File: src/rtl/seven_segment_scanner_pkg.sv
// Segment bit order and pin constants shared by the scanner, the decoder
// and any future display blocks.
package seven_segment_scanner_pkg;
  localparam int SEG_A  = 0;
  localparam int SEG_B  = 1;
  localparam int SEG_C  = 2;
  localparam int SEG_D  = 3;
  localparam int SEG_E  = 4;
  localparam int SEG_F  = 5;
  localparam int SEG_G  = 6;
  localparam int SEG_DP = 7;
  localparam logic [7:0] SEG_ALL_OFF_N = 8'hFF;
endpackage

File: src/rtl/seven_segment_slot_timer.sv
// Slot counter and digit index for the display scanner. The *_nxt outputs
// let the parent register pin values in the same cycle the index changes.
module seven_segment_slot_timer #(
  parameter int N_DIGITS     = 4,
  parameter int SLOT_CYCLES  = 50000,
  parameter int BLANK_CYCLES = 8
) (
  input  logic                        clk,
  input  logic                        rst_n,
  output logic [$clog2(N_DIGITS)-1:0] idx,
  output logic [$clog2(N_DIGITS)-1:0] idx_nxt,
  output logic                        blank_nxt,
  output logic                        start_nxt,
  output logic                        frame_start
);
  localparam int IW = $clog2(N_DIGITS);
  localparam int CW = $clog2(SLOT_CYCLES);
  localparam logic [IW-1:0] LAST_IDX  = IW'(N_DIGITS - 1);
  localparam logic [CW-1:0] LAST_CNT  = CW'(SLOT_CYCLES - 1);
  localparam logic [CW-1:0] BLANK_END = CW'(BLANK_CYCLES);

  logic          run;
  logic [CW-1:0] cnt, cnt_nxt;

  // The first edge after reset opens frame 0 without advancing the counter,
  // so slot 0 is a full slot and frame_start marks it like any other frame.
  always_comb begin
    cnt_nxt   = '0;
    idx_nxt   = '0;
    start_nxt = 1'b1;
    if (run) begin
      start_nxt = 1'b0;
      idx_nxt   = idx;
      if (cnt == LAST_CNT) begin
        idx_nxt   = (idx == LAST_IDX) ? '0 : idx + 1'b1;
        start_nxt = (idx == LAST_IDX);
      end else begin
        cnt_nxt = cnt + 1'b1;
      end
    end
    blank_nxt = (cnt_nxt < BLANK_END);
  end

  always_ff @(posedge clk or negedge rst_n) begin
    if (!rst_n) begin
      run         <= 1'b0;
      cnt         <= '0;
      idx         <= '0;
      frame_start <= 1'b0;
    end else begin
      run         <= 1'b1;
      cnt         <= cnt_nxt;
      idx         <= idx_nxt;
      frame_start <= start_nxt;
    end
  end
endmodule

File: src/rtl/seven_segment_scanner.sv
// Multiplexed common-anode 7-segment driver with per-frame snapshot.
// Build option LEADING_ZERO_BLANK_EN: darken zero digits above the top nonzero one.
module seven_segment_scanner
  import seven_segment_scanner_pkg::*;
#(
  parameter int N_DIGITS     = 4,
  parameter int SLOT_CYCLES  = 50000,
  parameter int BLANK_CYCLES = 8
) (
  input  logic                  clk,
  input  logic                  rst_n,
  input  logic [4*N_DIGITS-1:0] digits_bcd,
  input  logic [N_DIGITS-1:0]   dp_in,
  output logic [3:0]            digit_out,
  input  logic [7:0]            seg_ah_in,
  output logic [7:0]            seg_n,
  output logic [N_DIGITS-1:0]   an_n,
  output logic                  frame_start
);
  localparam int IW = $clog2(N_DIGITS);

  logic [IW-1:0]         idx, idx_nxt;
  logic                  blank_nxt, start_nxt;
  logic [4*N_DIGITS-1:0] snap_bcd, bcd_src;
  logic [N_DIGITS-1:0]   snap_dp, an_nxt, dark;
  logic [7:0]            seg_nxt;

  seven_segment_slot_timer #(
    .N_DIGITS    (N_DIGITS),
    .SLOT_CYCLES (SLOT_CYCLES),
    .BLANK_CYCLES(BLANK_CYCLES)
  ) u_timer (
    .clk        (clk),
    .rst_n      (rst_n),
    .idx        (idx),
    .idx_nxt    (idx_nxt),
    .blank_nxt  (blank_nxt),
    .start_nxt  (start_nxt),
    .frame_start(frame_start)
  );

  // On a capture edge the snapshot is being written, so digit 0 comes straight from the input.
  assign bcd_src = start_nxt ? digits_bcd : snap_bcd;

`ifdef LEADING_ZERO_BLANK_EN
  logic [N_DIGITS-1:0] snap_dark, dark_nxt;

  always_comb begin
    logic upper_zero;
    upper_zero = 1'b1;
    dark_nxt   = '0;
    for (int i = N_DIGITS - 1; i > 0; i--) begin
      upper_zero  = upper_zero && (digits_bcd[4*i +: 4] == 4'd0);
      dark_nxt[i] = upper_zero;
    end
  end

  always_ff @(posedge clk or negedge rst_n) begin
    if (!rst_n)         snap_dark <= '0;
    else if (start_nxt) snap_dark <= dark_nxt;
  end

  assign dark = snap_dark;
`else
  assign dark = '0;
`endif

  always_comb begin
    for (int i = 0; i < N_DIGITS; i++)
      an_nxt[i] = blank_nxt || (idx_nxt != IW'(i));
    seg_nxt         = dark[idx] ? SEG_ALL_OFF_N : ~seg_ah_in;
    seg_nxt[SEG_DP] = ~snap_dp[idx];
  end

  always_ff @(posedge clk or negedge rst_n) begin
    if (!rst_n) begin
      snap_bcd  <= '0;
      snap_dp   <= '0;
      digit_out <= '0;
      seg_n     <= SEG_ALL_OFF_N;
      an_n      <= '1;
    end else begin
      if (start_nxt) begin
        snap_bcd <= digits_bcd;
        snap_dp  <= dp_in;
      end
      digit_out <= bcd_src[{idx_nxt, 2'b00} +: 4];
      seg_n     <= seg_nxt;
      an_n      <= an_nxt;
    end
  end
endmodule

File: config.mk
export PLATFORM = ihp-sg13g2
export DESIGN_NAME = seven_segment_scanner
export DESIGN_NICKNAME = d
export VERILOG_FILES = /design/src/rtl/seven_segment_scanner_pkg.sv /design/src/rtl/seven_segment_slot_timer.sv /design/src/rtl/seven_segment_scanner.sv
export SDC_FILE = /design/constraint.sdc
export NUM_CORES = 1
export LEC_CHECK = 0
export BUFFER_PORTS_ARGS = -buffer_cell sg13g2_buf_2
export CORE_ASPECT_RATIO = 0.75
export CORE_UTILIZATION = 40
export DETAILED_ROUTE_END_ITERATION = 10
export GPL_TIMING_DRIVEN = 0
export PLACE_DENSITY = 0.7
export SETUP_SLACK_MARGIN = 0.05
export SYNTH_ARGS = -nofsm -noshare
export SYNTH_HDL_FRONTEND = slang
export SYNTH_SLANG_ARGS = --single-unit
export TNS_END_PERCENT = 100
File: constraint.sdc
create_clock -name clk -period 1.4 [get_ports clk]
set_input_delay 0.14 -clock clk [delete_from_list [all_inputs] [get_ports clk]]
set_output_delay 0.14 -clock clk [all_outputs]
set_load 0.01 [all_outputs]
**Yosys cells after proc, flatten, opt, wreduce, memory -nomap -nowiden**

Index checks and enable logic that the tools add are counted.

- Register bits after elaboration: 56
- Latch bits: 0
- Memory bits (writable): 0
- ROM bits: 0
- Input port bits: 30
- Output and inout port bits: 17
- Logic and storage cells: 39
- Memories: 0

- $add $sub $neg: 2
- $mul: 0
- Divide/modulo/power cells: 0
- Magnitude comparators: 2
- Eq/ne operators: 5
- Shifts and indexed selects: 1
- Muxes and demuxes: 13
- Bitwise gates (word level): 2
- Reductions and logical operators: 5

Operators with widths:

| cell | number |
|---|---|
| 16-bit two-way mux | 3 |
| 16-bit by 1-bit adder with 16-bit output, second input constant | 1 |
| 16-bit equality test, second input constant | 1 |
| 16-bit by 4-bit < comparator with 1-bit output, second input constant | 1 |
| 16-bit by 5-bit variable part select with 4-bit output | 1 |
| 7-bit two-way mux | 1 |
| 7-bit NOT | 1 |
| 2-bit two-way mux | 3 |
| 1-bit binary-select mux with 2-bit select | 2 |
| 1-bit logical OR | 4 |
| 1-bit two-way mux | 4 |
| 2-bit != test, second input constant | 2 |
| 2-bit by 3-bit < comparator with 1-bit output, second input constant | 1 |
| 2-bit by 1-bit adder with 2-bit output, second input constant | 1 |
| 2-bit equality test, second input constant | 1 |
| 2-bit by 1-bit != test with 1-bit output, second input constant | 1 |
| 2-bit nonzero test | 1 |
| 1-bit NOT | 1 |

**Logic depth before layout (Yosys ltp)**

Gate-level depths: netlist of run 1.

- Depth after elaboration: 6
- Mapped depth: 9
- Gate-level depth less buffers: 7

**Cells and area by module**

From an unflattened synthesis of run 1, not the netlist that was laid out.

- Cells, all modules: 200
- Area total of the unflattened synthesis: 4534.1 um^2

By module, submodules not included:

| module | instances | cells an instance | area each (um^2) | sequential area each (um^2) |
|---|---|---|---|---|
| seven_segment_scanner | 1 | 81 | 2498.4 | 1763.6 |
| seven_segment_slot_timer | 1 | 119 | 2035.7 | 979.8 |

**Least setup slack after synthesis of run 1**

No wires, ideal clock.

- Path kind: register to register
- From: register u_timer.cnt[10]
- To: register snap_bcd[14]
- Library setup time: 0.122 ns
- Data arrival time: 1.180 ns
- Required time: 1.278 ns
- Setup slack: 0.098 ns
- Cell stages (with the launch flop): 8
- Path buffers: 2
- Clock period less this slack: 1.302 ns
- Cell sequence: dfrbpq_1 > nor3_2 > and4_1 > nand4_1 > o21ai_1 > buf_4 > buf_8 > mux2_1

- Word-level cells in the longest chain between the ends: 4

Ends and longest elaborated chain:

| element | RTL line | RTL |
|---|---|---|
| start: declaration | seven_segment_slot_timer.sv:23 | `logic [CW-1:0] cnt, cnt_nxt;` |
| start signal: assignment | seven_segment_slot_timer.sv:52 | `cnt <= cnt_nxt;` |
| 16-bit equality test | seven_segment_slot_timer.sv:34 | `if (cnt == LAST_CNT) begin` |
| 1-bit two-way mux | seven_segment_slot_timer.sv:34 |  |
| 1-bit two-way mux | seven_segment_slot_timer.sv:31 | `if (run) begin` |
| net start_nxt | seven_segment_scanner.sv:23 | `logic blank_nxt, start_nxt;` |
| 16-bit two-way mux | n/a |  |
| net bcd_src[14] | seven_segment_scanner.sv:24 | `logic [4*N_DIGITS-1:0] snap_bcd, bcd_src;` |
| end signal: assignment | seven_segment_scanner.sv:84 | `snap_bcd <= digits_bcd;` |
| end: declaration | seven_segment_scanner.sv:24 |  |

The timed path passes the listed nets, and every way through them passes these cells.
A chain may end at the register's enable or synchronous reset.

**Worst setup path in the final report of run 1**

- From: register u_timer.cnt[4]
- To: register snap_bcd[14]

The elaborated chain is that of the path after synthesis.

==> impl_metrics.yaml, run 1 <==
floorplan:
  start_util: 0.416
  core_area_mm2: 0.0113
  tap_cells: 0
  ios: 47
  die_h_um: 129
  num_rows: 24
  fp.dieArea_mm2: 0.0207
  die_x_um: 160
power_and_ir_drop:
  max-vdd-ir-drop_mv: 8.98
  clkPwrFrac: 0.187
  swShare: 0.150
  seqPwrFrac: 0.735
  internal-power_uw: 2610
  combPwrFrac: 0.079
  switching_power_uw: 461
  p_total_uw: 3070
  leakage_uw: 0.370
  power-per-cell-area_mw_per_mm2: 502
detailed_routing:
  wl_metal4_um: 138
  routed.top_layer: "Metal4"
  drtIter0Drc: 76
  drc: 0
  drt.antenna.violating_nets: 0
  vias: 2073
  routed_wl_mm: 8.97
  dr.pass1.iters: 4
  wl_per_cell_um: 25.4
  metal2Wirelength_mm: 4.65
  wl_metal3_mm: 4.18
  avgViaCountPerCell: 5.87
yosys:
  yosysTopAreaCell: "dfrbpq_1"
  netlist_top_cells_area: "dfrbpq_1, mux2_1, xnor2_1, nand2_1, inv_1"
  synth_cells: 237
  ys_ff_latch: 56
  seq_area_frac_synth: 0.583
  syn_area_mm2: 0.00470
  ys.flop_type: "dfrbpq_1"
  avgSynthCellArea_um2: 19.9
  yosysWarnings: 1
  synth_top_area_frac: 0.583
  synth.distinct_cells: 29
  synth_nets: 267
setup_path:
  end_kind: "flop"
  cp_common_cell: "buf_16"
  critPathLaunchType: "flop"
  worstSetupPathType: "flop to flop"
  worst-path-buf-inv: 4
  cp_data_required_time_ns: 1.52
  crit_chain: "nor3_2 -> and3_2 -> nand4_1 -> o21ai_1 -> buf_4 -> buf_16 -> buf_16 -> buf_16 -> mux2_1"
  crit_family: "simple AND/OR/NAND/NOR gates"
  crit_path_max_fanout: 8
  slowest_stage: "dfrbpq_2"
  cp_slowest_stage_delay_ns: 0.23
  crit_arrival_ns: 1.58
place:
  place_area_mm2: 0.00523
  gp_congestion: 0.477
  dp_hpwl_mm: 6.10
  place.port_buffers: 45
sta:
  rsz0062_at_grt: "yes"
  fin_skew_ns: 0.00596
  hold_viol: 0
  drv_slew: 0
  finalCriticalPeriod_ns: 1.46
  fin_crit_sh: 1.04
  holdWs_ns: 0.0528
  setup_viol: 10
  fmax_mhz: 685
  slew_headroom: 0.907
  finalSetupTns_ns: -0.250
  tightest_slew_ns: 0.234
  drv_fanout: 0
  fin_ws_ns: -0.0592
status:
  violations: "setup timing"
  status: "complete, but fails checks"
layout:
  layout-drive-gt1-share: 0.289
  fill_cells: 601
  syn_to_final_growth_pct: 30.0
  design_area_mm2: 0.00612
  num-nets-final: 385
  diodes: 0
global_route:
  grt_use_total: 0.0592
  grt_pass1_vias: 2075
  overflow: 0
  grt_max_degree: 9
  antenna_found_initial: 0
  grt_pass1_wl_mm: 13.7
clock_tree:
  clk_latency_ns: 0.24
  cts_max_level: 3
  cts.sinks: 56
  cts_buffer_depth: 2
  clk_pin_slew_ns: 0.05
  clock-root-buffer: "buf_4"
  cts_tree: "built"
  numCtsBuffers: 9
min_path:
  hold_class: "input port to flop"
flow_run:
  drv_cap: 0
==> metrics by stage <==
step	util	cells	setup slack (ns)
2_1_floorplan	-	237	0.0979
6_report	0.540	353	-0.0592
3_3_place_gp	0.452	282	-0.0516
4_1_cts	0.518	342	-0.0139
3_5_place_dp	0.462	298	-0.534
5_1_grt	0.540	353	-0.130
==> synthesized netlist by cell type (2+ instances only) <==
master	number
a21o_1	5
a21oi_1	5
a221oi_1	8
a22oi_1	2
and2_1	4
and3_1	2
and4_1	2
buf_1	6
buf_2	2
buf_8	2
dfrbpq_1	56
inv_1	26
mux2_1	23
nand2_1	21
nand3_1	8
nand4_1	4
nor2_1	18
nor3_1	10
nor3_2	2
o21ai_1	5
or3_1	2
xnor2_1	11
xor2_1	7
==> power by group through the flow <==
| stage | registers (uW) | clock network [uW] | logic (uW) |
|---|---|---|---|
| 5_1_grt | 2260 | 628 | 262 |
| 4_1_cts | 2250 | 580 | 226 |
| 3_3_place_gp | 2280 | 0 | 169 |
| 3_5_place_dp | 2280 | 0 | 183 |
| 6_report | 2260 | 572 | 241 |
| 2_1_floorplan | 2280 | 0 | 89.9 |
==> worst paths after layout <==
kind	from	end	slack (ns)	cells after the start
max in group asynchronous	rst_n	snap_bcd[0]$_DFF_PN0_	0.46	4
min	digits_bcd[10]	snap_bcd[10]$_DFF_PN0_	0.05	3
max	u_timer.cnt[4]$_DFF_PN0_	snap_bcd[14]$_DFF_PN0_	-0.06	9
min reg2reg	snap_bcd[0]$_DFF_PN0_	snap_bcd[0]$_DFF_PN0_	0.32	1
max reg2reg	u_timer.cnt[4]$_DFF_PN0_	snap_bcd[14]$_DFF_PN0_	-0.06	9
min in group asynchronous	rst_n	u_timer.cnt[9]$_DFF_PN0_	0.09	1
==> cells in the final DEF (no fill, tap or decap), types with 7 or more instances in the layout <==
| master | count |
|---|---|
| buf_8 | 8 |
| xnor2_1 | 11 |
| dlygate4sd3_1 | 7 |
| nand3_1 | 8 |
| xor2_1 | 7 |
| dfrbpq_2 | 11 |
| nor2_1 | 18 |
| nand2_1 | 18 |
| buf_1 | 45 |
| mux2_1 | 22 |
| buf_2 | 52 |
| dfrbpq_1 | 45 |
| a221oi_1 | 8 |
| nor3_2 | 8 |
| buf_4 | 11 |
| inv_1 | 25 |
==> tightest hold or removal path, delay by kind of cell <==
kind	cells	cell delay, ns
AOI/OAI and AO/OA	1	0.03
buffers and inverters	1	0.06
and+or+nand+nor	1	0.03
==> final cells by class <==
class                      instances  area (um2)  area share
sequential                        56        2760       0.452
multi-input combinational        143        1760       0.287
timing repair buffer             107        1150       0.188
buffer                            11         163      0.0267
inverter                          26         147      0.0240
clock buffer                       9         131      0.0214
tie                                1        7.26     0.00119
==> timing repair <==
item,CTS,global route
endpoints found under the setup margin,30,32
hold buffers,7,0
pin swaps,12,18
resized for setup,28,27
hold endpoints to repair,7,0
setup buffers,28,14
==> per-layer routing <==
layer | vias to the layer above | global-route usage
Metal5 | - | 0
Metal1 | 1077 | -
Metal3 | 35 | 0.0971
Metal4 | 0 | 0
Metal2 | 961 | 0.147
==> state kept, by name (all words and copies together), names as in the netlist <==
name	count
u_timer.frame_start	1
an_n	4
u_timer.idx	2
snap_dp	4
snap_bcd	16
seg_n	8
u_timer.run	1
u_timer.cnt	16
digit_out	4
==> logic make-up after synthesis <==
group,synth area share
AO/OA/AOI/OAI,0.0621
XOR/XNOR,0.0555
buffers and inverters,0.0563
flip-flops,0.583
multiplexers,0.0968
other,0.00154
AND/OR/NAND/NOR,0.145
No activity file was read; power rests on OpenSTA's default activity.
==> inputs of run 2 (changes only) <==
ABC_AREA = 1   (was not set)
SKIP_LAST_GASP = 1   (was not set)
==> impl_metrics.yaml, run 2 <==
status:
  status: "complete, but fails checks"
  violations: "setup timing"
global_route:
  grt_max_degree: 9
  antenna_found_initial: 0
  grt_pass1_wl_mm: 12.8
  grt_use_total: 0.0593
  overflow: 0
  grt_pass1_vias: 2042
clock_tree:
  cts_max_level: 3
  cts.sinks: 56
  numCtsBuffers: 9
  cts_tree: "built"
  clk_pin_slew_ns: 0.05
  cts_buffer_depth: 2
  clock-root-buffer: "buf_4"
  clk_latency_ns: 0.24
detailed_routing:
  metal2Wirelength_mm: 4.26
  avgViaCountPerCell: 5.51
  drt.antenna.violating_nets: 0
  drc: 0
  wl_metal4_um: 235
  vias: 1957
  wl_metal3_mm: 3.61
  dr.pass1.iters: 4
  drtIter0Drc: 119
  routed_wl_mm: 8.11
  wl_per_cell_um: 22.8
sta:
  hold_viol: 0
  finalCriticalPeriod_ns: 1.65
  rsz0062_at_grt: "yes"
  tightest_slew_ns: 0.241
  fin_ws_ns: -0.251
  slew_headroom: 0.904
  finalSetupTns_ns: -3.35
  fin_skew_ns: 0.00698
  fin_crit_sh: 1.18
  fmax_mhz: 606
  drv_fanout: 0
  drv_slew: 0
  setup_viol: 28
  holdWs_ns: 0.0884
setup_path:
  crit_family: "simple AND/OR/NAND/NOR gates"
  cp-startpoint: "u_timer.cnt[1]$_DFF_PN0_"
  cp_common_cell: "nand3_1"
  cp_slowest_stage_delay_ns: 0.20
  critPathLaunchType: "flop"
  crit_arrival_ns: 1.78
  cp_data_required_time_ns: 1.53
  worst-path-buf-inv: 2
  slowest_stage: "dfrbpq_2"
  worstSetupPathType: "flop to flop"
  end_kind: "flop"
  crit_path_max_fanout: 4
  reg2reg_setup_slack_ns: -0.25
  crit_chain: "nand2_2 -> nor3_2 -> buf_1 -> nand4_1 -> nor3_2 -> nand4_1 -> buf_2 -> nor2_2 -> nand3_1 -> nand3_1 -> nand3_1 -> nor2_2 -> nor2b_1"
  r2r-start: "u_timer.cnt[1]$_DFF_PN0_"
yosys:
  synth_top_area_frac: 0.633
  syn_area_mm2: 0.00433
  avgSynthCellArea_um2: 17.8
  synth.distinct_cells: 21
  yosysMostFrequentCell: "dfrbpq_1"
  synth_common_cells: "dfrbpq_1, inv_1, nand2_1"
  seq_area_frac_synth: 0.633
  netlist_top_cells_area: "dfrbpq_1, inv_1, mux2_1, nand2_1, nor2_1"
  ys_ff_latch: 56
  ys.flop_type: "dfrbpq_1"
  synth_cells: 243
  synth_nets: 273
  yosysWarnings: 1
  yosysTopAreaCell: "dfrbpq_1"
layout:
  seqCellArea_mm2: 0.00275
  final_cell_mix: "dfrbpq_1, buf_2, inv_1, buf_1, nand2_1"
  layout-drive-gt1-share: 0.256
  final_cells: 355
  syn_to_final_growth_pct: 30.2
  num-nets-final: 380
  final_common_cell: "dfrbpq_1"
  design_area_mm2: 0.00564
  fill_cells: 568
  diodes: 0
  largestRegisters: "snap_bcd (16), u_timer.cnt (16), seg_n (8)"
  multiInputGateArea_mm2: 0.00131
min_path:
  hold_class: "input port to flop"
  min-delay-start: "dp_in[2]"
power_and_ir_drop:
  max-vdd-ir-drop_mv: 6.73
  leakage_uw: 0.334
  power-per-cell-area_mw_per_mm2: 560
floorplan:
  ios: 47
  num_rows: 23
  tap_cells: 0
  core_area_mm2: 0.0104
  die_h_um: 125
  fp.dieArea_mm2: 0.0194
  die_x_um: 155
  start_util: 0.417
place:
  gp_congestion: 0.474
  place.port_buffers: 45
  dp.cells: 300
  place_area_mm2: 0.00487
  dp_hpwl_mm: 5.69
flow_run:
  drv_cap: 0
[run 2: cell count changes in the layout (fill, tap and decap cells not counted), sizes merged, moves of 8 or more]
| cell | change |
|---|---|
| inv | +26 |
| buf | -12 |
| mux2 | -11 |
| xnor2 | -10 |
| a221oi | -8 |
| nand2b | +8 |
| nor2b | +8 |
[run 2: worst register-to-register path, stage by stage (launching register included)]
cell and delay (ns):
dfrbpq_2 0.20, nand2_2 0.07, nor3_2 0.11, buf_1 0.11, nand4_1 0.15, nor3_2 0.15, nand4_1 0.13, buf_2 0.12
nor2_2 0.08, nand3_1 0.11, nand3_1 0.08, nand3_1 0.10, nor2_2 0.10, nor2b_1 0.05
[run 2: area by class of cell]
class                           instances  share of cell area
Inverter                               52              0.0537
Buffer                                  3              0.0187
Multi-Input combinational cell        131               0.233
Tie cell                                1             0.00129
Clock buffer                           16              0.0322
Timing Repair Buffer                   96               0.173
Sequential cell                        56               0.488
[run 2: stage by stage]
stage	setup WS, ns	power (uW)	utilization
floorplan	-0.171	2410	-
global placement	-0.428	2500	0.460
detailed placement	-0.533	2510	0.469
CTS	-0.258	3170	0.532
global route	-0.431	3260	0.543
finish	-0.251	3160	0.543
[run 2: layer usage]
layer,vias to the layer above,share of wire,track usage
Metal4,0,0.029,0.000470
Metal2,877,0.53,0.146
Metal1,1036,-,-
Metal5,-,0,0
Metal3,44,0.45,0.0960
[run 2: worst paths after layout]
path	endpoint	depth (start not counted)
min in group asynchronous	u_timer.run$_DFF_PN0_	2
worst min register to register	u_timer.cnt[2]$_DFF_PN0_	2
worst max-delay path	an_n[2]$_DFF_PN1_	13
worst max register to register	an_n[2]$_DFF_PN1_	13
max in group asynchronous	snap_bcd[15]$_DFF_PN0_	4
worst min-delay path	snap_dp[2]$_DFFE_PN0P_	2
[run 2: power by group]
group          internal [uW]  switching (uW)  total, uW
sequential              2260            24.3       2290
combinational            139             107        247
clock                    293             330        623
total                   2690             462       3160
[run 2: timing repair]
action / 4_1_cts / 5_1_grt
resized for setup: 22 / 17
hold endpoints to repair: 7 / 0
setup buffers: 24 / 10
pin swaps: 10 / 21
setup endpoints to repair: 34 / 36
hold buffers: 7 / 0
[run 2: cells by family after synthesis]
logic type      Yosys count  synth area share
xor+xnor                  1           0.00335
compound gates           24            0.0540
flops                    56             0.633
simple gates             94             0.187
mux                      12            0.0503
other cells               1           0.00168
buf+inv                  55            0.0704
